### src/rtl/disp_scan_pkg.sv
// Shared constants and types for the multiplexed 4-digit display scanner.
package disp_scan_pkg;

  localparam int unsigned NUM_DIGITS = 4;
  localparam logic [NUM_DIGITS-1:0] AN_OFF = 4'b1111;

  typedef logic [1:0] digit_idx_t;

  // Active-low one-hot anode select for a digit slot.
  function automatic logic [NUM_DIGITS-1:0] an_select(input digit_idx_t idx);
    return ~(4'b0001 << idx);
  endfunction

endpackage

### src/rtl/disp_scan_tick.sv
// Digit-slot prescaler: cnt runs 0..CLK_DIV-1, tick marks the last cycle of a slot.
module disp_scan_tick #(
  parameter int unsigned CLK_DIV = 4
) (
  input  logic        clk,
  input  logic        rst_n,
  output logic [15:0] cnt_o,
  output logic        tick_o
);

  logic [15:0] cnt_q, cnt_d;

  assign tick_o = (cnt_q == 16'(CLK_DIV - 1));
  assign cnt_d  = tick_o ? '0 : cnt_q + 16'd1;
  assign cnt_o  = cnt_q;

  always_ff @(posedge clk or negedge rst_n) begin
    if (!rst_n) cnt_q <= '0;
    else        cnt_q <= cnt_d;
  end

endmodule

### src/rtl/disp_scan_ctrl.sv
// Time-multiplexed 4-digit display scanner with frame-synchronous update handshake.
// Optional macro DISP_ZERO_SUPPRESS_EN enables leading-zero suppression of digits 3..1.
module disp_scan_ctrl
  import disp_scan_pkg::*;
#(
  parameter int unsigned CLK_DIV = 4
) (
  input  logic        clk,
  input  logic        rst_n,
  input  logic [15:0] data_in,
  input  logic [3:0]  point_in,
  input  logic [3:0]  blank_in,
  input  logic        load,
  output logic        busy,
  output logic [3:0]  hex_out,
  output logic        point_out,
  output logic        le_out,
  output logic [3:0]  an,
  output logic        frame_done
);

  logic [15:0] cnt;
  logic        tick;
  logic        wrap;

  digit_idx_t  idx_q, idx_d;
  logic [15:0] pend_data_q, pend_data_d, shad_data_q, shad_data_d;
  logic [3:0]  pend_point_q, pend_point_d, shad_point_q, shad_point_d;
  logic [3:0]  pend_blank_q, pend_blank_d, shad_blank_q, shad_blank_d;
  logic        busy_q, busy_d;
  logic [3:0]  an_q, an_d, hex_q, hex_d;
  logic        pt_q, pt_d, le_q, le_d, fd_q, fd_d;
  logic [3:0]  blank_eff;

  disp_scan_tick #(.CLK_DIV(CLK_DIV)) u_tick (
    .clk   (clk),
    .rst_n (rst_n),
    .cnt_o (cnt),
    .tick_o(tick)
  );

  assign wrap = tick && (idx_q == 2'd3);

`ifdef DISP_ZERO_SUPPRESS_EN
  logic [3:0] suppress;
  logic       zero_run;

  // A digit is suppressed only while it and every digit above it are zero with no point.
  always_comb begin
    suppress = '0;
    zero_run = 1'b1;
    for (int unsigned i = NUM_DIGITS - 1; i >= 1; i--) begin
      zero_run    = zero_run & (shad_data_q[4*i +: 4] == 4'h0) & ~shad_point_q[i];
      suppress[i] = zero_run;
    end
    blank_eff = shad_blank_q | suppress;
  end
`else
  assign blank_eff = shad_blank_q;
`endif

  always_comb begin
    idx_d        = tick ? idx_q + 2'd1 : idx_q;
    pend_data_d  = pend_data_q;
    pend_point_d = pend_point_q;
    pend_blank_d = pend_blank_q;
    shad_data_d  = shad_data_q;
    shad_point_d = shad_point_q;
    shad_blank_d = shad_blank_q;
    busy_d       = busy_q;

    // Transfer decision uses the pre-edge busy, so a load landing on the wrap
    // edge with busy=0 is captured and held for the next frame.
    if (wrap && busy_q) begin
      shad_data_d  = pend_data_q;
      shad_point_d = pend_point_q;
      shad_blank_d = pend_blank_q;
      busy_d       = 1'b0;
    end
    if (load && !busy_q) begin
      pend_data_d  = data_in;
      pend_point_d = point_in;
      pend_blank_d = blank_in;
      busy_d       = 1'b1;
    end

    an_d  = (cnt == 16'd0) ? AN_OFF : an_select(idx_q);
    hex_d = shad_data_q[{idx_q, 2'b00} +: 4];
    pt_d  = shad_point_q[idx_q];
    le_d  = (cnt == 16'd0) | blank_eff[idx_q];
    fd_d  = wrap;
  end

  always_ff @(posedge clk or negedge rst_n) begin
    if (!rst_n) begin
      idx_q        <= '0;
      pend_data_q  <= '0;
      pend_point_q <= '0;
      pend_blank_q <= '0;
      shad_data_q  <= '0;
      shad_point_q <= '0;
      shad_blank_q <= '0;
      busy_q       <= 1'b0;
      an_q         <= AN_OFF;
      hex_q        <= '0;
      pt_q         <= 1'b0;
      le_q         <= 1'b1;
      fd_q         <= 1'b0;
    end else begin
      idx_q        <= idx_d;
      pend_data_q  <= pend_data_d;
      pend_point_q <= pend_point_d;
      pend_blank_q <= pend_blank_d;
      shad_data_q  <= shad_data_d;
      shad_point_q <= shad_point_d;
      shad_blank_q <= shad_blank_d;
      busy_q       <= busy_d;
      an_q         <= an_d;
      hex_q        <= hex_d;
      pt_q         <= pt_d;
      le_q         <= le_d;
      fd_q         <= fd_d;
    end
  end

  assign busy       = busy_q;
  assign an         = an_q;
  assign hex_out    = hex_q;
  assign point_out  = pt_q;
  assign le_out     = le_q;
  assign frame_done = fd_q;

endmodule

### config.mk
export PLATFORM = ihp-sg13g2
export DESIGN_NAME = disp_scan_ctrl
export DESIGN_NICKNAME = d
export VERILOG_FILES = /design/src/rtl/disp_scan_pkg.sv /design/src/rtl/disp_scan_tick.sv /design/src/rtl/disp_scan_ctrl.sv
export SDC_FILE = /design/constraint.sdc
export NUM_CORES = 1
export LEC_CHECK = 0
export ABC_AREA = 0
export BUFFER_PORTS_ARGS = -buffer_cell sg13g2_buf_2
export CAP_MARGIN = 30
export CORE_AREA = 30 30 159 162
export DETAILED_ROUTE_END_ITERATION = 10
export DIE_AREA = 0 0 189 192
export PLACE_DENSITY_LB_ADDON = 0.1
export SLEW_MARGIN = 10
export SYNTH_ARGS = -nofsm -noshare
export SYNTH_HDL_FRONTEND = slang
export SYNTH_SLANG_ARGS = --single-unit
### constraint.sdc
create_clock -name clk -period 1.4 [get_ports clk]
set_input_delay 0.07 -clock clk [delete_from_list [all_inputs] [get_ports clk]]
set_output_delay 0.07 -clock clk [all_outputs]
set_load 0.02 [all_outputs]
==> qor.txt <==
final number of setup-violating endpoints: 0
post-layout utilization of the core: 0.437
Crit. End Element: register
grt ovf: 0
via count of the first global-routing pass: 2091
Worst R2R Start: u_tick.cnt_o[6]
Initial Utilization: 0.346
port buffer count: 38
Routability Congestion: 0.497
critical path class: register to register
fraction of layout cells with a size suffix above 1: 0.222
TritonCTS clock tree: built
synth-to-layout area growth: 26.3%
DIE HEIGHT: 192 um
antenna viol nets, final: 0
CTS Root Cell: buf_4
WHS: 0.282 ns
DIE AREA: 0.0363 mm^2
minimum clock period: 1.26 ns
critical path startpoint category: register
routed len/inst: 27.6 um
via/cell ratio: 5.50
most frequent cells in the layout: 75 x dfrbpq_1, 43 x mux2_1, 41 x buf_1
clock latency on the worst-skew pair: 0.34 ns
crit path from: u_tick.cnt_o[6]
final setup margin: 0.136 ns
Yosys Warn Count: 1
Initial DRC Count: 44
LEAKAGE: 635 nW
hold path start: point_in[3]
dpl cell area: 0.00629 mm^2
dpl hpwl: 6.54 mm
CTS clock-pin slew for the worst setup and hold paths: 0.04 ns
Pwr per Cell Area: 714 mW/mm^2
row count: 34
Pre-antenna DRT Iters: 4
non-filler cells, final: 329
critical path arrival: 1.48 ns
Max VDD drop: 0.00773 V
number of clock sinks: 78
n_taps: 0
RSZ-0062 raised after global routing: false
Min-Delay Path Class: primary input to register
Max Root-Sink Buffers: 2
largest net degree at the start of global routing: 17
Synth Cell Area: 0.00572 mm^2
cell total after placement: 270
Mapped Nets: 232
global-route wire length before repair: 14.1 mm
ant diodes: 0
Finished Cell Area: 0.00722 mm^2
upper clock frequency limit: 791 MHz
H-tree depth: 4
Tot GR Track Use: 0.0364
Max-slew headroom: 0.862
max-fanout violation count: 1
Final Hold Viols: 0
pre-CTS WS: 0.0828 ns
core area: 0.0165 mm^2
crit-path max FO: 7
MaxCap Viol Count: 0
CTS buffer count: 17
Worst Path Required: 1.62 ns
status: finished, violations left
I/O Pins: 39
antenna violations before repair: 0
Die Wd: 189 um
synth unique cells: 19
via count: 1809
Slew Limit Fails: 0
Clock Skew: 0.00573 ns
final wirelength: 9.07 mm
Mapped Cells: 205
most common cell after layout, fill and taps aside: dfrbpq_1
failing checks: max-fanout violations
Final nets: 343
Least-Margin Pin Slew: 0.347 ns
Seq/Total Area, Yosys: 0.668
Syn Area/Cell: 27.9 um^2
Seq cells post-synth: 78
period utilization: 0.903
DRC Markers: 0
-- synthesized netlist by cell type --
library cell | count | area, um^2
a21oi_1 | 1 | 9.07
and2_1 | 2 | 18.1
and3_1 | 2 | 25.4
and4_1 | 1 | 14.5
buf_1 | 4 | 29.0
buf_8 | 2 | 47.2
dfrbpq_1 | 78 | 3820
inv_1 | 11 | 59.9
mux2_1 | 43 | 780
mux2_2 | 5 | 99.8
mux4_1 | 6 | 229
nand2_1 | 5 | 36.3
nand3_1 | 3 | 27.2
nand4_1 | 7 | 76.2
nor2_1 | 8 | 58.1
nor3_1 | 6 | 54.4
nor4_2 | 4 | 87.1
xnor2_1 | 11 | 160
xor2_1 | 6 | 87.1
-- worst max-delay path, cell delays in order, from the launching register on --
cell and delay (ns):
dfrbpq_1 0.21, nor4_2 0.17, nand4_1 0.18, nor4_2 0.15, buf_8 0.14, buf_4 0.12
mux2_2 0.18
-- where the power goes --
| group | internal [mW] | total (mW) | switching, mW |
|---|---|---|---|
| Combinational | 0.197 | 0.288 | 0.0912 |
| Sequential | 3.24 | 3.30 | 0.0676 |
| Clock | 0.969 | 1.57 | 0.596 |
-- sequential cells by signal, indices dropped and copies added (netlist names) --
register and count:
pend_point_q 4, pend_blank_q 4, frame_done 1, u_tick.cnt_o 16
shad_point_q 4, shad_data_q 16, le_out 1, busy 1
pend_data_q 16, point_out 1, hex_out 4, blank_eff 4
idx_q 2, an 4
-- metal layers --
metal,wire length (um),share of wire,track usage
Metal5,0,0,0
Metal3,4270,0.47,0.0640
Metal2,4780,0.53,0.0835
Metal4,10,0.0011,0
-- layout make-up --
type,count,area [um^2]
inverters,11,59.9
flip-flops and latches,78,3830
clock buffers,30,486
clock inverters,2,10.9
fillers,957,9310
multi-input cells,110,1760
repair buffers,98,1080
-- cell families (layout without fill, tap and decap cells) --
family,count (synthesis),count (layout),synth area share
DFF,78,78,0.668
and+or+nand+nor,38,38,0.0695
AOI/OAI and AO/OA,1,1,0.00159
xor gates and xnor gates,17,17,0.0431
buffers and inverters,17,141,0.0238
muxes,54,54,0.194
-- final timing paths --
check / depth (start not counted) / slack, ns / to
worst min-delay path: 3 / 0.28 / pend_point_q[3]
worst max register to register: 6 / 0.14 / shad_data_q[13]
worst min register to register: 1 / 0.28 / u_tick.cnt_o[15]
min in group asynchronous: 2 / 0.33 / shad_data_q[15]
max in group asynchronous: 4 / 0.57 / blank_eff[1]
worst max-delay path: 6 / 0.14 / shad_data_q[13]
-- metrics by stage --
step | setup TNS (ns) | power (mW)
6_report | 0 | 5.16
5_1_grt | 0 | 5.34
4_1_cts | 0 | 5.21
3_5_place_dp | 0 | 3.58
3_3_place_gp | 0 | 3.58
2_1_floorplan | -0.585 | 3.46
-- what timing repair did --
| action | in CTS | in global routing |
|---|---|---|
| resized for setup | 0 | 0 |
| hold endpoints to repair | 28 | 0 |
| setup buffers | 0 | 1 |
| endpoints found under the setup margin | 0 | 2 |
| hold buffers | 26 | 0 |
No activity file was read; power rests on OpenSTA's default activity.
